The PDK used here is ASAP7 with modified .lib files: the timing, capacitance and power values were changed, while the .lef, .gds and wire RC files are unchanged. All results below are for the modified .lib, and differ from what the original PDK gives.

**config.mk**
```make
export PLATFORM = asap7
export DESIGN_NAME = quad_encoder_counter
export DESIGN_NICKNAME = d
export VERILOG_FILES = /design/src/rtl/quad_encoder_counter.sv
export SDC_FILE = /design/constraint.sdc
export NUM_CORES = 1
export LEC_CHECK = 0
export ABC_AREA = 1
export BC_NLDM_LIB_FILES = /design/modified/asap7sc7p5t_AO_RVT_FF_nldm_211120.lib /design/modified/asap7sc7p5t_INVBUF_RVT_FF_nldm_220122.lib /design/modified/asap7sc7p5t_OA_RVT_FF_nldm_211120.lib /design/modified/asap7sc7p5t_SIMPLE_RVT_FF_nldm_211120.lib /design/modified/asap7sc7p5t_SEQ_RVT_FF_nldm_220123.lib
export BUFFER_PORTS_ARGS = -buffer_cell BUFx2_ASAP7_75t_R
export CORE_MARGIN = 1
export CORE_UTILIZATION = 25
export CORNER = BC
export CTS_CLUSTER_DIAMETER = 50
export DETAILED_ROUTE_END_ITERATION = 8
export SYNTH_ARGS = -nofsm -noshare
export SYNTH_HDL_FRONTEND = slang
export SYNTH_SLANG_ARGS = --single-unit
```
**constraint.sdc**
```tcl
# times in ps, capacitances in fF
create_clock -name clk -period 580 [get_ports clk]
set_input_delay 29 -clock clk [delete_from_list [all_inputs] [get_ports clk]]
set_output_delay 29 -clock clk [all_outputs]
set_load 1 [all_outputs]
```
**src/rtl/quad_encoder_counter.sv**
```systemverilog
// One rotary-encoder channel: synchronises and debounces the A/B pins, decodes
// quadrature steps and keeps a WIDTH-bit level that feeds one PWM duty input.
module quad_encoder_counter #(
   parameter int WIDTH           = 8,
   parameter int DEBOUNCE_CYCLES = 255,
   parameter int STEP            = 1,
   parameter bit SATURATE        = 1'b0
) (
   input  logic             clk,
   input  logic             reset,
   input  logic             enc_a,
   input  logic             enc_b,
   output logic [WIDTH-1:0] value,
   output logic             inc,
   output logic             dec,
   output logic             err
);

   typedef enum logic {INIT, RUN} state_t;

   localparam logic [15:0]      DB_LAST = 16'(DEBOUNCE_CYCLES - 1);
   localparam logic [WIDTH-1:0] STEP_V  = WIDTH'(STEP);
   localparam logic [WIDTH-1:0] MAX_V   = '1;

   state_t           state;
   state_t           state_next;
   logic [1:0]       init_cnt;
   logic             init_done;

   // Pin pairs are packed as {a, b} so they read directly as quadrature codes.
   logic [1:0]       sync1;
   logic [1:0]       sync2;
   logic [1:0]       stable;
   logic [1:0]       prev;
   logic [15:0]      db_cnt [2];

   logic             step_up;
   logic             step_down;
   logic             illegal;
   logic [WIDTH:0]   sum;
   logic [WIDTH-1:0] value_next;

   always_ff @(posedge clk or posedge reset) begin
      if (reset) begin
         state <= INIT;
      end else begin
         state <= state_next;
      end
   end

   always_comb begin
      state_next = state;
      init_done  = 1'b0;
      case (state)
         INIT: begin
            if (init_cnt == 2'd2) begin
               init_done  = 1'b1;
               state_next = RUN;
            end
         end
         RUN: state_next = RUN;
         default: state_next = INIT;
      endcase
   end

   always_ff @(posedge clk or posedge reset) begin
      if (reset) begin
         init_cnt <= 2'd0;
         sync1    <= 2'b00;
         sync2    <= 2'b00;
      end else begin
         sync1 <= {enc_a, enc_b};
         sync2 <= sync1;
         if (state == INIT) begin
            init_cnt <= init_cnt + 2'd1;
         end
      end
   end

   // Leaving INIT seeds stable and prev straight from the synchroniser so that
   // pins already high at reset release never produce a count.
   always_ff @(posedge clk or posedge reset) begin
      if (reset) begin
         stable <= 2'b00;
         prev   <= 2'b00;
         for (int i = 0; i < 2; i++) begin
            db_cnt[i] <= 16'd0;
         end
      end else if (init_done) begin
         stable <= sync2;
         prev   <= sync2;
         for (int i = 0; i < 2; i++) begin
            db_cnt[i] <= 16'd0;
         end
      end else if (state == RUN) begin
         prev <= stable;
         for (int i = 0; i < 2; i++) begin
            if (sync2[i] == stable[i]) begin
               db_cnt[i] <= 16'd0;
            end else if (db_cnt[i] == DB_LAST) begin
               stable[i] <= sync2[i];
               db_cnt[i] <= 16'd0;
            end else begin
               db_cnt[i] <= db_cnt[i] + 16'd1;
            end
         end
      end
   end

   always_comb begin
      step_up   = 1'b0;
      step_down = 1'b0;
      illegal   = 1'b0;
      if (state == RUN && stable != prev) begin
         case ({prev, stable})
            4'b00_10, 4'b10_11, 4'b11_01, 4'b01_00: step_up   = 1'b1;
            4'b00_01, 4'b01_11, 4'b11_10, 4'b10_00: step_down = 1'b1;
            default:                                illegal   = 1'b1;
         endcase
      end
   end

   // The carry out of the widened sum and the borrow test decide clamping.
   always_comb begin
      sum        = {1'b0, value} + {1'b0, STEP_V};
      value_next = value;
      if (step_up) begin
         value_next = (SATURATE && sum[WIDTH]) ? MAX_V : sum[WIDTH-1:0];
      end else if (step_down) begin
         value_next = (SATURATE && (value < STEP_V)) ? '0 : value - STEP_V;
      end
   end

   always_ff @(posedge clk or posedge reset) begin
      if (reset) begin
         value <= '0;
         inc   <= 1'b0;
         dec   <= 1'b0;
         err   <= 1'b0;
      end else begin
         value <= value_next;
         inc   <= step_up;
         dec   <= step_down;
         err   <= illegal;
      end
   end

endmodule

```
**asap7_excerpts/config.mk**
```make
# From asap7/config.mk (excerpt)
# The design's config.mk overrides what is set with ?=.
export DONT_USE_CELLS          = *x1p*_ASAP7* *xp*_ASAP7*
export DONT_USE_CELLS          += SDF* ICG*
export IO_PLACER_H             ?= M4
export IO_PLACER_V             ?= M5
export PLACE_DENSITY ?= 0.60
export MIN_ROUTING_LAYER       ?= M2
export MIN_CLK_ROUTING_LAYER   ?= M4
export MAX_ROUTING_LAYER       ?= M7
```
**asap7_excerpts/tech.lef**
```lef
# From asap7/lef/asap7_tech_1x_201209.lef (excerpt)
LAYER M2
  TYPE ROUTING ;
  DIRECTION HORIZONTAL ;
  WIDTH 0.018 ;
  PITCH 0.045 0.036 ;
END M2
LAYER M3
  TYPE ROUTING ;
  DIRECTION VERTICAL ;
  PITCH 0.036 ;
  WIDTH 0.018 ;
END M3
LAYER M4
  TYPE ROUTING ;
  DIRECTION HORIZONTAL ;
  PITCH 0.048 ;
  WIDTH 0.024 ;
END M4
LAYER M5
  TYPE ROUTING ;
  DIRECTION VERTICAL ;
  PITCH 0.048 ;
  WIDTH 0.024 ;
END M5
LAYER M6
  TYPE ROUTING ;
  DIRECTION HORIZONTAL ;
  PITCH 0.064 ;
  WIDTH 0.032 ;
END M6
LAYER M7
  TYPE ROUTING ;
  DIRECTION VERTICAL ;
  PITCH 0.064 ;
  WIDTH 0.032 ;
  TYPE ROUTING ;
  DIRECTION VERTICAL ;
END M7
# From asap7/lef/asap7sc7p5t_28_R_1x_220121a.lef (excerpt)
SITE asap7sc7p5t
  CLASS CORE ;
  SIZE 0.054 BY 0.270 ;
END asap7sc7p5t
```
**asap7_excerpts/setRC.tcl**
```tcl
# From asap7/setRC.tcl (excerpt)
# kohm/um and fF/um, for estimates until the routed wires are extracted.
set_layer_rc -layer M2 -resistance 4.62311E-02 -capacitance 1.84542E-01
set_layer_rc -layer M3 -resistance 3.63251E-02 -capacitance 1.53955E-01
set_layer_rc -layer M4 -resistance 2.03083E-02 -capacitance 1.89434E-01
set_layer_rc -layer M5 -resistance 1.93005E-02 -capacitance 1.71593E-01
set_layer_rc -layer M6 -resistance 1.18619E-02 -capacitance 1.76146E-01
set_layer_rc -layer M7 -resistance 1.25311E-02 -capacitance 1.47030E-01
set_wire_rc -signal -resistance 3.23151E-02 -capacitance 1.73323E-01
set_wire_rc -clock -resistance 5.13971E-02 -capacitance 1.44549E-01
```
**asap7_excerpts/modified/cells.lib**
```liberty
/* modified .lib (not the original values) */
/* Excerpt of the modified library that the flow read. Cells: for some kinds of gate, the type with
   the most instances after synthesis (run 1). Some cells of the worst setup path after synthesis
   (run 1) are included. Delay tables are given for some arcs of that path, cut to the rows and
   columns near its slews and loads. Where several tables fit an arc's edges, the slowest sets its
   delay; tables that set no delay on this path are left out. Further tables are examples, with
   their first few index points only. All files have the units and conditions of the first. Other
   cells, attributes and tables are omitted. */
/* /design/modified/asap7sc7p5t_AO_RVT_FF_nldm_211120.lib (modified) */
library (asap7sc7p5t_AO_RVT_FF_nldm_211120) {
  delay_model : table_lookup;
  capacitive_load_unit (1,ff);
  leakage_power_unit : "1pW";
  time_unit : "1ps";
  voltage_unit : "1V";
  input_threshold_pct_fall : 50;
  input_threshold_pct_rise : 50;
  nom_voltage : 0.77;
  output_threshold_pct_fall : 50;
  output_threshold_pct_rise : 50;
  slew_lower_threshold_pct_fall : 10;
  slew_lower_threshold_pct_rise : 10;
  slew_upper_threshold_pct_fall : 90;
  slew_upper_threshold_pct_rise : 90;
  lu_table_template (delay_template_7x7_x1) {
    variable_1 : input_net_transition;
    variable_2 : total_output_net_capacitance;
  }
  cell (AO21x1_ASAP7_75t_R) {
    area : 0.08748;
    leakage_power () {
      value : 176.332;
    }
    pin (Y) {
      direction : output;
      function : "(A1 * A2) + (B)";
      timing () {
        related_pin : "A1";
        timing_sense : positive_unate;
        timing_type : combinational;
        cell_fall (delay_template_7x7_x1) {
          index_1 ("5, 10, 20, 40");
          index_2 ("0.72, 1.44, 2.88");
          values ( \
            "17.6788, 20.387, 25.0779", \
            "19.5295, 22.2361, 26.933", \
            "23.0961, 25.8249, 30.5307", \
            "28.3145, 31.1047, 35.9455" \
          );
        }
      }
    }
    pin (A1) {
      direction : input;
      capacitance : 0.79361;
    }
    pin (A2) {
      direction : input;
      capacitance : 0.811741;
    }
    pin (B) {
      direction : input;
      capacitance : 0.812113;
    }
  }
}
/* /design/modified/asap7sc7p5t_INVBUF_RVT_FF_nldm_220122.lib (modified) */
library (asap7sc7p5t_INVBUF_RVT_FF_nldm_211120) {
  lu_table_template (delay_template_7x7_x1) {
    variable_1 : input_net_transition;
    variable_2 : total_output_net_capacitance;
  }
  power_lut_template (power_template_7x7_x1) {
    variable_1 : input_transition_time;
    variable_2 : total_output_net_capacitance;
  }
  cell (BUFx2_ASAP7_75t_R) {
    area : 0.0729;
    leakage_power () {
      value : 114.812;
    }
    pin (Y) {
      direction : output;
      function : "A";
      timing () {
        related_pin : "A";
        timing_sense : positive_unate;
        timing_type : combinational;
        cell_rise (delay_template_7x7_x1) {
          index_1 ("5, 10, 20");
          index_2 ("1.44, 2.88, 5.76");
          values ( \
            "18.8645, 22.2643, 28.2929", \
            "21.1312, 24.5224, 30.5547", \
            "25.1483, 28.5183, 34.5353" \
          );
        }
      }
    }
    pin (A) {
      direction : input;
      capacitance : 0.623205;
    }
  }
  cell (INVx1_ASAP7_75t_R) {
    area : 0.04374;
    leakage_power () {
      value : 59.3615;
    }
    pin (Y) {
      direction : output;
      function : "!A";
      timing () {
        related_pin : "A";
        timing_sense : negative_unate;
        timing_type : combinational;
        cell_fall (delay_template_7x7_x1) {
          index_1 ("40, 80, 160");
          index_2 ("1.44, 2.88");
          values ( \
            "18.4837, 26.5459", \
            "23.4655, 34.1098", \
            "29.259, 43.5413" \
          );
        }
      }
      internal_power () {
        related_pin : "A";
        rise_power (power_template_7x7_x1) {
          index_1 ("5, 10, 20");
          index_2 ("0.72, 1.44, 2.88");
          values ( \
            "0.188898, 0.194547, 0.199183", \
            "0.181876, 0.185276, 0.188718", \
            "0.184329, 0.185658, 0.186766" \
          );
        }
      }
    }
    pin (A) {
      direction : input;
      capacitance : 0.793111;
    }
  }
}
/* /design/modified/asap7sc7p5t_OA_RVT_FF_nldm_211120.lib (modified) */
library (asap7sc7p5t_OA_RVT_FF_nldm_211120) {
  lu_table_template (delay_template_7x7_x1) {
    variable_1 : input_net_transition;
    variable_2 : total_output_net_capacitance;
  }
  cell (OAI21x1_ASAP7_75t_R) {
    area : 0.11664;
    leakage_power () {
      value : 215.2;
    }
    pin (Y) {
      direction : output;
      function : "(!A1 * !A2) + (!B)";
      timing () {
        related_pin : "A1";
        timing_sense : negative_unate;
        timing_type : combinational;
        cell_rise (delay_template_7x7_x1) {
          index_1 ("5, 10");
          index_2 ("0.72, 1.44");
          values ( \
            "12.8085, 16.0273", \
            "15.3376, 18.5059" \
          );
        }
      }
    }
    pin (A1) {
      direction : input;
      capacitance : 1.16486;
    }
    pin (A2) {
      direction : input;
      capacitance : 1.01418;
    }
    pin (B) {
      direction : input;
      capacitance : 1.29616;
    }
  }
}
/* /design/modified/asap7sc7p5t_SIMPLE_RVT_FF_nldm_211120.lib (modified) */
library (asap7sc7p5t_SIMPLE_RVT_FF_nldm_250407) {
  lu_table_template (delay_template_7x7) {
    variable_1 : input_net_transition;
    variable_2 : total_output_net_capacitance;
  }
  power_lut_template (power_template_7x7) {
    variable_1 : input_transition_time;
    variable_2 : total_output_net_capacitance;
  }
  cell (AND3x1_ASAP7_75t_R) {
    area : 0.08748;
    cell_leakage_power : 91.5649;
    leakage_power () {
      value : 91.5649;
    }
    pin (Y) {
      direction : output;
      function : "(A * B * C)";
      timing () {
        related_pin : "A";
        timing_sense : positive_unate;
        timing_type : combinational;
        cell_rise (delay_template_7x7) {
          index_1 ("5, 10");
          index_2 ("0.72, 1.44");
          values ( \
            "21.9671, 25.5373", \
            "23.7184, 27.2688" \
          );
        }
      }
    }
    pin (A) {
      direction : input;
      capacitance : 0.640256;
    }
    pin (B) {
      direction : input;
      capacitance : 0.600198;
    }
    pin (C) {
      direction : input;
      capacitance : 0.632509;
    }
  }
  cell (FAx1_ASAP7_75t_R) {
    area : 0.20412;
    cell_leakage_power : 285.043;
    leakage_power () {
      value : 285.043;
    }
    pin (CON) {
      direction : output;
      function : "(!A * !B) + (!A * !CI) + (!B * !CI)";
      timing () {
        related_pin : "CI";
        timing_sense : negative_unate;
        timing_type : combinational;
        when : "(!A * B)";
        cell_rise (delay_template_7x7) {
          index_1 ("20, 40");
          index_2 ("0.72, 1.44");
          values ( \
            "33.0867, 40.2439", \
            "42.3892, 51.0924" \
          );
        }
      }
    }
    pin (SN) {
      direction : output;
      function : "(A * B * !CI) + (A * !B * CI) + (!A * B * CI) + (!A * !B * !CI)";
    }
    pin (A) {
      direction : input;
      capacitance : 2.65626;
    }
    pin (B) {
      direction : input;
      capacitance : 2.91457;
    }
    pin (CI) {
      direction : input;
      capacitance : 2.14668;
    }
  }
  cell (NAND2x1_ASAP7_75t_R) {
    area : 0.08748;
    cell_leakage_power : 114.646;
    leakage_power () {
      value : 114.646;
    }
    pin (Y) {
      direction : output;
      function : "(!A) + (!B)";
      timing () {
        related_pin : "A";
        timing_sense : negative_unate;
        timing_type : combinational;
        cell_fall (delay_template_7x7) {
          index_1 ("20, 40");
          index_2 ("0.72, 1.44");
          values ( \
            "8.16553, 10.2209", \
            "9.5703, 12.1887" \
          );
        }
      }
      internal_power () {
        related_pin : "B";
        rise_power (power_template_7x7) {
          index_1 ("5, 10, 20");
          index_2 ("0.72, 1.44");
          values ( \
            "0.251222, 0.274667", \
            "0.22913, 0.24947", \
            "0.221319, 0.233488" \
          );
        }
      }
    }
    pin (A) {
      direction : input;
      capacitance : 1.1653;
    }
    pin (B) {
      direction : input;
      capacitance : 1.16699;
    }
  }
  cell (NAND2x2_ASAP7_75t_R) {
    area : 0.1458;
    pin (Y) {
      direction : output;
      function : "(!A) + (!B)";
      timing () {
        related_pin : "B";
        timing_sense : negative_unate;
        timing_type : combinational;
        cell_rise (delay_template_7x7) {
          index_1 ("40, 80, 160");
          index_2 ("11.52, 23.04");
          values ( \
            "34.3518, 50.8933", \
            "45.909, 65.6446", \
            "62.4132, 88.3959" \
          );
        }
      }
    }
    pin (A) {
      direction : input;
      capacitance : 2.26702;
    }
    pin (B) {
      direction : input;
      capacitance : 2.3995;
    }
  }
  cell (NOR2x1_ASAP7_75t_R) {
    area : 0.08748;
    cell_leakage_power : 75.2316;
    leakage_power () {
      value : 75.2316;
    }
    pin (Y) {
      direction : output;
      function : "(!A * !B)";
      timing () {
        related_pin : "A";
        timing_sense : negative_unate;
        timing_type : combinational;
        cell_rise (delay_template_7x7) {
          index_1 ("5, 10");
          index_2 ("0.72, 1.44, 2.88");
          values ( \
            "13.317, 17.0247, 24.2764", \
            "15.709, 19.535, 26.823" \
          );
        }
      }
    }
    pin (A) {
      direction : input;
      capacitance : 1.15481;
    }
    pin (B) {
      direction : input;
      capacitance : 1.17044;
    }
  }
  cell (OR4x1_ASAP7_75t_R) {
    area : 0.10206;
    cell_leakage_power : 86.7284;
    leakage_power () {
      value : 86.7284;
    }
    pin (Y) {
      direction : output;
      function : "(A) + (B) + (C) + (D)";
      timing () {
        related_pin : "A";
        timing_sense : positive_unate;
        timing_type : combinational;
        cell_rise (delay_template_7x7) {
          index_1 ("5, 10");
          index_2 ("0.72, 1.44, 2.88");
          values ( \
            "16.2113, 19.5584, 25.8358", \
            "18.5276, 21.8788, 28.1745" \
          );
        }
      }
    }
    pin (A) {
      direction : input;
      capacitance : 0.867148;
    }
    pin (B) {
      direction : input;
      capacitance : 0.810011;
    }
    pin (C) {
      direction : input;
      capacitance : 0.808281;
    }
    pin (D) {
      direction : input;
      capacitance : 0.832185;
    }
  }
  cell (TIEHIx1_ASAP7_75t_R) {
    area : 0.04374;
    cell_leakage_power : 2.20536;
    leakage_power () {
      value : 2.20536;
    }
    pin (H) {
      direction : output;
      function : "1";
    }
  }
  cell (XOR2x2_ASAP7_75t_R) {
    area : 0.16038;
    cell_leakage_power : 320.172;
    leakage_power () {
      value : 320.172;
    }
    pin (Y) {
      direction : output;
      function : "(A * !B) + (!A * B)";
      timing () {
        related_pin : "A";
        timing_sense : non_unate;
        timing_type : combinational;
        cell_rise (delay_template_7x7) {
          index_1 ("5, 10, 20");
          index_2 ("1.44, 2.88");
          values ( \
            "37.5534, 41.7563", \
            "39.9389, 44.1485", \
            "44.0875, 48.3006" \
          );
        }
      }
    }
    pin (A) {
      direction : input;
      capacitance : 1.37424;
    }
    pin (B) {
      direction : input;
      capacitance : 1.4928;
    }
  }
}
/* /design/modified/asap7sc7p5t_SEQ_RVT_FF_nldm_220123.lib (modified) */
library (asap7sc7p5t_SEQ_RVT_FF_nldm_220123) {
  lu_table_template (delay_template_7x7) {
    variable_1 : input_net_transition;
    variable_2 : total_output_net_capacitance;
  }
  power_lut_template (passive_power_template_7x1) {
    variable_1 : input_transition_time;
  }
  cell (DFFASRHQNx1_ASAP7_75t_R) {
    area : 0.37908;
    leakage_power () {
      value : 247.872;
    }
    pin (QN) {
      direction : output;
      function : "IQN";
      timing () {
        related_pin : "CLK";
        timing_sense : non_unate;
        timing_type : rising_edge;
        cell_fall (delay_template_7x7) {
          index_1 ("5, 10, 20");
          index_2 ("2.88, 5.76, 11.52, 23.04");
          values ( \
            "90.2402, 108.833, 138.817, 192.341", \
            "93.2084, 111.795, 141.778, 195.256", \
            "98.6213, 117.209, 147.187, 200.654" \
          );
        }
      }
    }
    pin (CLK) {
      direction : input;
      capacitance : 0.724539;
      internal_power () {
        when : "(!D * !RESETN * !SETN * !QN)";
        rise_power (passive_power_template_7x1) {
          index_1 ("5, 10");
          values ( \
            "0.458265, 0.451634" \
          );
        }
      }
    }
    pin (D) {
      direction : input;
      capacitance : 0.897738;
    }
    pin (RESETN) {
      direction : input;
      capacitance : 1.15619;
    }
    pin (SETN) {
      direction : input;
      capacitance : 1.67682;
    }
    ff (IQN,IQNN) {
      clear : "!SETN";
      clocked_on : "CLK";
      next_state : "!D";
      preset : "!RESETN";
    }
  }
}
```
# results with the modified .lib
# ---- Word-level counts from Yosys, hierarchy flattened
# Cells that the tools add are included.
dict set report totals {
  regBits 54
}
dict set report classes {
  addsub 5
  eq_ne 16
  n_mux 25
  bitwise 1
  n_reduce_logical 10
}
# operator count
set ops {}
lappend ops {{$mux W16} 4}
lappend ops {{$mux W32} 2}
lappend ops {{$add A16 B1 Y16 const B} 2}
lappend ops {{$eq A16 B8 Y1 const B} 2}
lappend ops {{$eq A4 B4 Y1 const B} 4}
lappend ops {{$mux W8} 2}
lappend ops {{$mux W1} 12}
lappend ops {{$add A8 B1 Y8 const B} 1}
lappend ops {{$eq A4 B3 Y1 const B} 2}
lappend ops {{$mux W2} 4}
lappend ops {{$reduce_bool A2 Y1} 4}
lappend ops {{$reduce_or A4 Y1} 2}
lappend ops {{$reduce_or A8 Y1} 1}
lappend ops {{$sub A8 B1 Y8 const B} 1}
lappend ops {{$reduce_and A3 Y1} 2}
lappend ops {{$eq A4 B1 Y1 const B} 1}
lappend ops {{$eq A4 B2 Y1 const B} 1}
lappend ops {{$ne A2 B2 Y1 const B} 2}
lappend ops {{$add A2 B1 Y2 const B} 1}
lappend ops {{$eq A1 B1 Y1} 2}
lappend ops {{$eq A2 B2 Y1 const B} 1}
lappend ops {{$ne A2 B2 Y1} 1}
lappend ops {{$pmux W1 S2} 1}
lappend ops {{$logic_and A1 B1 Y1} 1}
lappend ops {{$not A1 Y1} 1}

# ---- Logic depth before layout (Yosys ltp)
# Gate-level depths: netlist (run 1).
dict set report logic_depth {
  depth_word 6
  mapped_depth 16
}

# ---- Least setup slack after synthesis (run 1)
# Ideal clock, no wire load.
dict set report synth_timing {
  path_type {reg-to-reg}
  start {register stable[0]}
  end {register value[4]}
  arrival_time_ps 445.1
  t_required_ps 550.5
  slack_ps 105.5
  stages_incl_launch_ff 14
  period_less_slack_ps 474.5
  cell_sequence {DFFASRHQNx1 INVx3 NAND2x1 NAND2x1 AOI21x1 NAND2x2 INVx3 FAx1 INVx1 AOI21x1 NAND2x1 AO21x1 AO21x1 NAND2x1}
}
dict set report synth_via {
  elab_chain_len 5
  word_cells_on_any_way 18
}
# element line
set synth_rtl {}
lappend synth_rtl {{from (decl)} 33} ;# logic [1:0] stable;
lappend synth_rtl {{from (signal assigned)} 90} ;# stable <= sync2;
lappend synth_rtl {{from (signal, indexed assignment)} 101} ;# stable[i] <= sync2[i];
lappend synth_rtl {{$eq A4 B2 Y1, or another cell as far along} 115} ;# case ({prev, stable})
lappend synth_rtl {{$reduce_or A4 Y1} 115}
lappend synth_rtl {{$mux W1} 115}
lappend synth_rtl {{$mux W1 *} 114} ;# if (state == RUN && stable != prev) begin
lappend synth_rtl {{net step_up} 37} ;# logic step_up;
lappend synth_rtl {{$mux W8 or $reduce_bool A2 Y1 (tied branches)} --}
lappend synth_rtl {{to (signal assigned)} 141} ;# value <= value_next;
lappend synth_rtl {{to (decl)} 13} ;# output logic [WIDTH-1:0] value,
# Mark *: on every way through the listed nets, which the timed path passes. The rest lies on a longest branch.
# A chain may end at the register's enable or synchronous reset.

# ---- Worst setup path in the final report (run 1)
# Ends and elaborated chain as after synthesis.

# ---- Use of the excerpt's cells after synthesis (run 1)
# cell_type count total_area_um2
set synth_cells_by_type {}
lappend synth_cells_by_type {INVx1 99 4.330}
lappend synth_cells_by_type {NAND2x1 92 8.048}
lappend synth_cells_by_type {DFFASRHQNx1 54 20.470}
lappend synth_cells_by_type {AO21x1 24 2.100}
lappend synth_cells_by_type {AND3x1 18 1.575}
lappend synth_cells_by_type {XOR2x2 8 1.283}
lappend synth_cells_by_type {OR4x1 8 0.816}
lappend synth_cells_by_type {BUFx2 6 0.437}
lappend synth_cells_by_type {NAND2x2 5 0.729}
lappend synth_cells_by_type {OAI21x1 5 0.583}
lappend synth_cells_by_type {NOR2x1 5 0.437}
lappend synth_cells_by_type {FAx1 1 0.204}
lappend synth_cells_by_type {TIEHIx1 1 0.044}
lappend synth_cells_by_type {{types not in the excerpt (15)} 67 8.340}
lappend synth_cells_by_type {total 393 49.397}

# ---- Cell delays on the worst setup path before layout (run 1)
# Ideal clock, no wire load.
dict set report synth_path_start {
  path_type {reg-to-reg}
  launch_clock_arrival_ps 0.0
}
# cell_type arc edge_in_out input_slew_ps output_load_fF arc_delay_ps out_arrival_ps
set synth_arcs {}
lappend synth_arcs {DFFASRHQNx1 {CLK to QN} {rise to fall} 0.0 6.47 109.5 109.5}
lappend synth_arcs {INVx3 {A to Y} {fall to rise} 84.3 3.66 27.1 136.7}
lappend synth_arcs {NAND2x1 {A to Y} {rise to fall} 33.7 1.17 10.6 147.3}
lappend synth_arcs {NAND2x1 {B to Y} {fall to rise} 16.1 1.39 12.4 159.7}
lappend synth_arcs {AOI21x1 {A2 to Y} {rise to fall} 17.1 14.46 44.7 204.4}
lappend synth_arcs {NAND2x2 {B to Y} {fall to rise} 84.6 11.76 47.3 251.6}
lappend synth_arcs {INVx3 {A to Y} {rise to fall} 58.0 7.06 26.3 277.9}
lappend synth_arcs {FAx1 {CI to CON} {fall to rise} 33.6 0.79 40.2 318.2}
lappend synth_arcs {INVx1 {A to Y} {rise to fall} 69.5 2.18 27.2 345.4}
lappend synth_arcs {AOI21x1 {B to Y} {fall to rise} 35.2 3.45 29.1 374.5}
lappend synth_arcs {NAND2x1 {B to Y} {rise to fall} 38.2 2.32 16.2 390.7}
lappend synth_arcs {AO21x1 {A1 to Y} {fall to fall} 21.4 0.78 23.7 414.4}
lappend synth_arcs {AO21x1 {A1 to Y} {fall to fall} 9.9 1.17 21.2 435.6}
lappend synth_arcs {NAND2x1 {B to Y} {fall to rise} 12.3 0.90 9.5 445.1}
dict set report synth_capture {
  arrival_time_ps 445.1
  t_required_ps 550.5
  slack_ps 105.5
}

# results with the modified .lib
==> reports/summary.md, run 1 <==
0 antenna diodes ended up in the layout. The region available for standard cell placement spans 193 sq um. For hold timing, the worst endpoint is sync1[0]. Counting instances, the worst hold path has a depth of 5.

Top cell family by delay on the critical path: flip-flops. The number of max-cap violations was 0; the routed via count divided by cell count was 5.49. The worst setup path is launched from a flop. The cell with the most instances after synthesis is INVx1_ASAP7_75t_R.

For the total placed cells including tap cells, the log shows 557. Terminus of the critical flop-to-flop path: value[4]. The mapped netlist covers 49.4 sq um. The switching power was 0.000202 W; the transition at the pin with the smallest max-transition slack was 173 ps. The unique cell type count in the Yosys netlist was 28; the wire length after detailed routing was 784 microns. DRC violations left: 0. By area the synthesized netlist is led by DFFASRHQNx1_ASAP7_75t_R 41%, NAND2x1_ASAP7_75t_R 16%, NAND3x1_ASAP7_75t_R 9.1%.

The first-pass iteration count of the detailed router was 3. The switching share of total power was 0.397. The HPWL after detailed placement is 571 microns.

For this design the ratio of total power to cell area is 8790 nW/um^2. TritonCTS built the clock tree. Number of buffers inserted by port buffering: 14.

The tools report the post-synthesis sequential area ratio as 0.414. The longest individual stage delay on the worst path was 131 ps; the total number of yosys warnings was 1. A synthesized cell averages 0.126 sq um.

Fill cells in the final layout number 910. The tools report the net count reported at finish as 478. The run gives 75 ps as the clock latency reported for the late side of the worst-skew pair. The count of antenna-violating nets left after detailed routing came out at 0.

Once layout is complete, the cells apart from fillers number 576. Across all hold checks on the routed design, the worst slack comes to 11.8 ps. TritonCTS created 5 clock buffers. The proportion of layout cells with a drive suffix above 1 works out to 0.148. On the final layout, the worst clock skew is 6.88 ps. The run gives 1960 MHz as the maximum clock frequency. Async set or reset register ratio after synthesis: 1.00. The die area is 258 sq um.

The tools report the first-iteration detailed-routing DRC count as 103. The final route contains 3165 vias. For the global-route wire length before repair, the log shows 1350 microns.

For the total count of max-transition violations in the final report, the log shows 0. The logs give 2 for the deepest level of the CTS H-tree and 0 for the number of endpoints with negative hold slack in the final report. In this run the worst path has a maximum fanout of 8.

The worst path needs 510 ps of the cycle, external delays included. The share of the synthesized area in the top cell type was 0.414. The tools report the final setup violation count as 0. The clock power share was 0.253; the required time of the critical path was 629 ps.

For flop-to-flop paths, the worst setup slack is 70 ps. After detailed routing, the average wire length per cell comes to 1.36 microns. Clock-pin slew was measured on the worst setup and hold paths at 42 ps. The combinational cell fraction of total power is 0.387. The run finished with clean final reports. The signal on the critical path passes through INVx3, NAND2x1, NAND2x1, NAND2x1, INVx2, NAND2x2, INVx3, FAx1, INVx1, AOI21x1, NAND2x1, AO21x1, AO21x1, NAND2x1. The global routing usage summed across all routing layers came out at 0.0391. Summing all non-filler instances in the final layout gives an area of 57.7 sq um.

The run gives 36 as the pin count of the biggest net entering global routing. The worst IR drop on VDD came out at 2120 uV. The beginning of the worst register-to-register path is stable[0]. Gates resized during post-CTS repair numbered 0.

The tools report the endpoint arrival time on the critical path as 558 ps. The clock net in this run drives a total of 54 sinks. The number of buffers between clock root and the deepest sink is 2. The critical path in this run is classified as reg2reg.

Sequential share of power: 0.360. The number of cells on the worst reg-to-reg path is 14. For the final-layout setup total negative slack, the log shows 0 ps. The global route total overflow is 0, and the sum of routed wire segments on M2 is 355 microns. The initial core utilization was 0.256. Among all flip-flop cells after synthesis, the most frequent one is DFFASRHQNx1_ASAP7_75t_R. The M3 wire length came out at 369 microns.

CTS placed an instance of BUFx4_ASAP7_75t_R at the clock tree root. The worst hold path belongs to the class in2reg. Detailed routing placed a total of 45 microns of wire on M4.

By count the netlist is led by 99 x INVx1_ASAP7_75t_R, 92 x NAND2x1_ASAP7_75t_R, 54 x DFFASRHQNx1_ASAP7_75t_R. The cell-internal power is 0.000306 W, and the number of global-route vias before repair is 2985. The synthesized design spends more area on one cell type than any other, namely DFFASRHQNx1_ASAP7_75t_R. In this run the horizontal extent of the chip is 16.1 microns. The flop and latch count out of synthesis was 54; the instance area at placement was 55.4 sq um.

The slowest stage of the critical path belongs to the cell DFFASRHQNx1_ASAP7_75t_R. The tools report the standard-cell row count as 51. In this run the vertical extent of the chip is 16.1 microns.

The tools report the launch point of the worst hold path as enc_b. The worst setup path is captured at a flop. The worst max-slew margin expressed relative to the limit was 0.458; the final weighted congestion of routability-driven global placement was 0.555. Setup repair after global routing left no endpoint under its margin. Relative area change from synthesis to final layout: 16.8%.

The tools report the launching element of the worst setup path as stable[0]. The share of the clock period used by the worst path was 0.879; the top-level I/O count was 15. For this design the static power due to leakage is 44.0 nW. The cell count after synthesis came out at 393. The critical path buffer and inverter count works out to 4.

Counting stages on the worst path, the most repeated cell is NAND2x1_ASAP7_75t_R.
## placed cells by master (no fill, tap or decap)
| cell type | instances |
|---|---|
| DFFASRHQNx1_ASAP7_75t_R | 54 |
| XNOR2x2_ASAP7_75t_R | 1 |
| BUFx24_ASAP7_75t_R | 1 |
| NAND3x1_ASAP7_75t_R | 28 |
| INVx2_ASAP7_75t_R | 5 |
| CKINVDCx6p67_ASAP7_75t_R | 1 |
| OR5x1_ASAP7_75t_R | 1 |
| TIEHIx1_ASAP7_75t_R | 54 |
| OA21x2_ASAP7_75t_R | 1 |
| INVx1_ASAP7_75t_R | 98 |
| XOR2x2_ASAP7_75t_R | 8 |
| AO21x1_ASAP7_75t_R | 24 |
| OR2x2_ASAP7_75t_R | 6 |
| BUFx2_ASAP7_75t_R | 25 |
| BUFx4_ASAP7_75t_R | 5 |
| AO22x1_ASAP7_75t_R | 3 |
| NOR2x1_ASAP7_75t_R | 5 |
| OR4x1_ASAP7_75t_R | 8 |
| AOI21x1_ASAP7_75t_R | 2 |
| AND4x1_ASAP7_75t_R | 5 |
| AND3x1_ASAP7_75t_R | 18 |
| OAI21x1_ASAP7_75t_R | 5 |
| NAND2x2_ASAP7_75t_R | 5 |
| BUFx12_ASAP7_75t_R | 1 |
| AOI22x1_ASAP7_75t_R | 3 |
| AND5x1_ASAP7_75t_R | 1 |
| FAx1_ASAP7_75t_R | 1 |
| INVx3_ASAP7_75t_R | 2 |
| NAND2x1_ASAP7_75t_R | 92 |
| AND2x2_ASAP7_75t_R | 7 |
| OR3x1_ASAP7_75t_R | 2 |
| BUFx3_ASAP7_75t_R | 2 |
## per-layer routing
layer | vias up | share of wire | GRT usage
M7 | - | 0 | 0
M6 | 0 | 0 | 0
M5 | 0 | 0.015 | 0.0113
M4 | 11 | 0.057 | 0.0113
M3 | 89 | 0.47 | 0.0725
M2 | 1772 | 0.45 | 0.0964
M1 | 1293 | - | -
## worst register-to-register path: cells and delay by family (launching register included)
| kind | cells | stage delay [ps] |
|---|---|---|
| flops | 1 | 131 |
| simple gates | 6 | 119 |
| fa+ha+maj | 1 | 43 |
| buf+inv | 4 | 114 |
| compound gates | 3 | 79 |
## cell type report
class | instances | area, sq um | share of cell area
sequential | 54 | 20.5 | 0.355
timing repair buffer | 27 | 2.00 | 0.0346
clock buffer | 7 | 1.18 | 0.0205
multi-input combinational | 226 | 23.6 | 0.410
inverter | 105 | 4.72 | 0.0819
tap | 102 | 2.97 | 0.0515
tie | 54 | 2.36 | 0.0409
clock inverter | 1 | 0.350 | 0.00606
## cells by family after synthesis
| family | share of synthesized area |
|---|---|
| compound gates | 0.0779 |
| xor+xnor | 0.0292 |
| fa+ha+maj | 0.00413 |
| buf+inv | 0.106 |
| flops | 0.414 |
| other cells | 0.000885 |
| simple gates | 0.367 |
## repair_timing
action,in CTS,in global routing
hold buffers,11,0
endpoints found under the hold margin,21,0
setup buffers,0,0
## state kept, by name, summed over array words and instances (netlist names)
register	count
db_cnt	32
value	8
init_cnt	2
prev	2
stable	2
sync1	2
sync2	2
dec	1
err	1
inc	1
state	1
## worst max path at each step
stage | endpoint | slack, ps | cells after the start
after floorplan | value[4] | 105 | 13
after global placement | value[4] | 93 | 14
after detailed placement | value[4] | 84 | 14
after CTS | value[4] | 70 | 14
after global routing | value[4] | 46 | 14
final | value[4] | 70 | 14
## power by group through the flow
| stage | registers, W | clock network [W] | logic (W) |
|---|---|---|---|
| finish | 0.000182 | 0.000129 | 0.000196 |
| detailed placement | 0.000187 | 0 | 0.000195 |
| global placement | 0.000187 | 0 | 0.000194 |
| global route | 0.000184 | 0.000135 | 0.000206 |
| CTS | 0.000183 | 0.000131 | 0.000197 |
| floorplan | 0.000185 | 0 | 0.000170 |
## through the flow
step | utilization | total power [W] | setup slack (ps)
6_report | 0.300 | 0.000508 | 70.1
3_3_place_gp | 0.288 | 0.000381 | 92.8
5_1_grt | 0.300 | 0.000525 | 46.1
2_1_floorplan | - | 0.000355 | 105
4_1_cts | 0.300 | 0.000511 | 70.1
3_5_place_dp | 0.288 | 0.000382 | 83.9
Power figures use the tool's default switching activity.
==> run 2: changes to the inputs <==
--- a/config.mk
+++ b/config.mk
@@ -9,10 +9,12 @@
 export BC_NLDM_LIB_FILES = /design/modified/asap7sc7p5t_AO_RVT_FF_nldm_211120.lib /design/modified/asap7sc7p5t_INVBUF_RVT_FF_nldm_220122.lib /design/modified/asap7sc7p5t_OA_RVT_FF_nldm_211120.lib /design/modified/asap7sc7p5t_SIMPLE_RVT_FF_nldm_211120.lib /design/modified/asap7sc7p5t_SEQ_RVT_FF_nldm_220123.lib
 export BUFFER_PORTS_ARGS = -buffer_cell BUFx2_ASAP7_75t_R
 export CORE_MARGIN = 1
-export CORE_UTILIZATION = 25
+export CORE_UTILIZATION = 47
 export CORNER = BC
 export CTS_CLUSTER_DIAMETER = 50
 export DETAILED_ROUTE_END_ITERATION = 8
+export MAX_ROUTING_LAYER = M5
+export PLACE_DENSITY = 0.66
 export SYNTH_ARGS = -nofsm -noshare
 export SYNTH_HDL_FRONTEND = slang
 export SYNTH_SLANG_ARGS = --single-unit
# results with the modified .lib
==> run 2 against run 1 <==
Via count rose by 0.54%. Critical path depth did not move. Non-clock buffer count rose by 1. First-iteration DRC count fell by 22%. Clock power fell by 17%. Global-route usage rose by 4.8 points. Worst hold slack got worse by 8.3 ps. Flip-flop and latch count did not move. Cell count fell by 4.7%. Sequential power barely moved. Register-to-register slack got worse by 7 ps. Critical path type unchanged.
==> reports/summary.md, run 2 (synthesized netlist as in run 1, its figures left out) <==
For the setup slack at placement, the log shows 84.9 ps (+1.07 ps). The startpoint identified for the worst register-to-register timing path is stable[0]. For the setup clock skew after layout, the log shows 9.12 ps (+2.24 ps). The height of the die is 12.3 microns (-24%), and the switching power is 0.000199 W (-1.1%). By instance count, the cell type seen most on the critical path is NAND2x1_ASAP7_75t_R.

The switching share of total power came out at 0.408 (+0.0113). Wire length after detailed routing: 761 microns (-2.9%). Final weighted congestion of routability-driven global placement: 0.612 (+10%). The required time of the critical path was 633 ps (+4 ps).

Worst-case reg-to-reg path depth: 14 (unchanged). The logs give 102 sq um (-47%) for the total core area and 0.000488 W (-3.8%) for the power consumption. The routed via count divided by cell count is 5.80 (+5.5%), and the global-route wire length before repair is 1330 microns (-1.7%).

The width of the die is 12.3 microns (-24%), and the first-iteration detailed-routing DRC count is 80 (-22%). In this run the critical register-to-register path is captured at value[4]. Transition at the pin with the smallest max-transition slack: 213 ps (+39.9 ps). Count of antenna-violating nets left after detailed routing: 0 (unchanged).

The critical path goes through INVx3, NAND2x1, NAND2x1, NAND2x1, INVx2, NAND2x2, INVx3, FAx1, INVx1, AOI21x1, NAND2x1, AO21x1, AO21x1, NAND2x1. The number of buffers inserted by port buffering was 14 (unchanged). The pin count of the biggest net entering global routing was 36 (unchanged); the half-perimeter wire length after detailed placement was 567 microns (-0.65%). In the final layout, the registers with the most flip-flops are db_cnt: 32 flops, value: 8 flops. The final critical delay including setup and external delays was 517 ps (+6.94 ps). The sequential share of power came out at 0.379 (+0.019).

Kind of path behind the tightest hold check: in2async. The via total after detailed routing is 3182 (+0.54%), and the count of antenna diodes in the layout is 0 (unchanged). The flow ran to the end, and the final reports show no timing, DRC or antenna violations. The initial core utilization is 0.484 (+0.228). The cell-internal power is 0.000289 W (-5.6%). For the standard-cell row count, the log shows 37 (-27%). For the worst IR drop on VDD, the log shows 3730 uV (+76%).

The combinational cell fraction of total power is 0.402 (+0.015). Clock tree synthesis selected as its root buffer the cell BUFx2_ASAP7_75t_R. TritonCTS built the clock tree.

The top-level I/O count is 15 (unchanged). The standby leakage power was 43.6 nW (-0.93%); the first-pass iteration count of the detailed router was 2 (-1). Maximum fanout along the worst path: 8 (unchanged). The clock latency reported for the late side of the worst-skew pair was 76 ps (about the same); the number of max-cap violations was 0 (unchanged). The filler cell count was 581 (-36%). The worst-case setup margin in the final layout was 63.2 ps (-6.94 ps); the total count of max-transition violations in the final report was 0 (unchanged). The maximum clock frequency was 1930 MHz (-1.3%); the global routing usage summed across all routing layers was 0.0867 (+0.0476). The critical path endpoint category is a flop. For the number of buffers between clock root and the deepest sink, the log shows 2 (unchanged).

The critical path in this run is classified as reg2reg. For the total of cells resized after clock tree synthesis, the log shows 0 (unchanged). Counting flops per register, the top entry is db_cnt.

The worst setup path is launched from a flop. For the number of global-route vias before repair, the log shows 3009 (+0.80%). The tools report the number of sinks on the clock net as 54 (unchanged). The TritonCTS buffer count was 5 (unchanged). The longest individual stage delay on the worst path is 139 ps (+8 ps). The clock transition at the registers of the reported paths works out to 72 ps (+30 ps).

The cell with the largest stage delay on the worst path is DFFASRHQNx1_ASAP7_75t_R. The tools report the final setup violation count as 0 (unchanged). The proportion of layout cells with a drive suffix above 1 is 0.149 (+0.00179).

Leaving out fill and tap cells, the most frequent cells in the layout are 98 x INVx1_ASAP7_75t_R, 92 x NAND2x1_ASAP7_75t_R, 54 x DFFASRHQNx1_ASAP7_75t_R, 54 x TIEHIx1_ASAP7_75t_R, 31 x BUFx2_ASAP7_75t_R. From synthesis to final layout, the design area changed by 14.6%. The tools report the die area as 150 sq um (-42%).

The wire length per cell is 1.39 microns (+1.8%), and the worst max-slew margin expressed relative to the limit is 0.333 (-0.125). The number of endpoints with negative hold slack in the final report is 0 (unchanged), and the total power density per cell area is 8620 nW/um^2 (-2.0%). Setup repair after global routing left no endpoint under its margin.

The worst-case register-to-register setup slack was 63 ps (-7 ps). The number of flip-flops in the largest register was 32 (unchanged); the clock power share was 0.219 (-0.034). The logs give 0 (unchanged) for the global route total overflow and 0 ps (unchanged) for the final-layout setup total negative slack. The tools report the net count reported at finish as 479 (+0.21%).

The endpoint arrival time on the critical path came out at 570 ps (+11 ps). The most common library cell in the layout ignoring fill and taps is INVx1_ASAP7_75t_R. The share of the clock period used by the worst path is 0.891 (+0.0120). The deepest level of the CTS H-tree was 2 (unchanged). For the DRC violations left, the log shows 0 (unchanged).
[run 2: cell types whose count changed in the layout (fill, tap and decap cells not counted)]
cell,delta
BUFx2_ASAP7_75t_R,+6
CKINVDCx6p67_ASAP7_75t_R,-1
INVx3_ASAP7_75t_R,+1
BUFx4_ASAP7_75t_R,-5
BUFx12_ASAP7_75t_R,-1
CKINVDCx5p33_ASAP7_75t_R,+1
[run 2: stage by stage]
step	hold slack, ps	util	std cells	area [sq um]
2_1_floorplan	9.75	-	446	51.7
3_3_place_gp	27.4	0.535	529	54.6
6_report	3.54	0.555	549	56.6
3_5_place_dp	27.5	0.535	529	54.6
4_1_cts	2.28	0.555	549	56.6
5_1_grt	1.18	0.555	549	56.6
[run 2: power groups by stage]
stage	combinational, W	clock (W)	sequential [W]
floorplan	0.000170	0	0.000185
global placement	0.000193	0	0.000187
detailed placement	0.000195	0	0.000187
CTS	0.000197	0.000110	0.000185
global route	0.000206	0.000113	0.000187
finish	0.000196	0.000107	0.000185
[run 2: metal layers]
metal  vias up  global-route usage  wire length, microns
M2        1780               0.159                   333
M7           -                   -                     0
M6           0                   -                     0
M1        1295                   -                     -
M5           0              0.0152                    11
M3          97               0.133                   375
M4          10              0.0176                    41
[run 2: final cells by class]
type,count,area (sq um),share of cell area
Clock buffer,6,0.802,0.0142
Multi-Input combinational cell,226,23.6,0.418
Sequential cell,54,20.5,0.361
Timing Repair Buffer,28,2.07,0.0366
Tap cell,74,2.16,0.0381
Clock inverter,2,0.394,0.00695
Tie cell,54,2.36,0.0417
Inverter,105,4.72,0.0834
[run 2: repair_timing]
action | 4_1_cts | 5_1_grt
hold buffers | 12 | 0
setup buffers | 0 | 0
endpoints found under the hold margin | 36 | 0
[run 2: critical path, delay by kind of cell (launching register included)]
kind	cells	cell delay, ps
AOI/OAI and AO/OA	3	78
adders and majority gates	1	42
buffers and inverters	4	113
DFF	1	139
and+or+nand+nor	6	118
[run 2: how the worst max path moves through the flow]
stage              start       end  slack, ps  cells past startpoint
2_1_floorplan  stable[0]  value[4]        105                     13
3_3_place_gp   stable[0]  value[4]         95                     14
3_5_place_dp   stable[0]  value[4]         85                     14
4_1_cts        stable[0]  value[4]         65                     14
5_1_grt        stable[0]  value[4]         47                     14
6_report       stable[0]  value[4]         63                     14
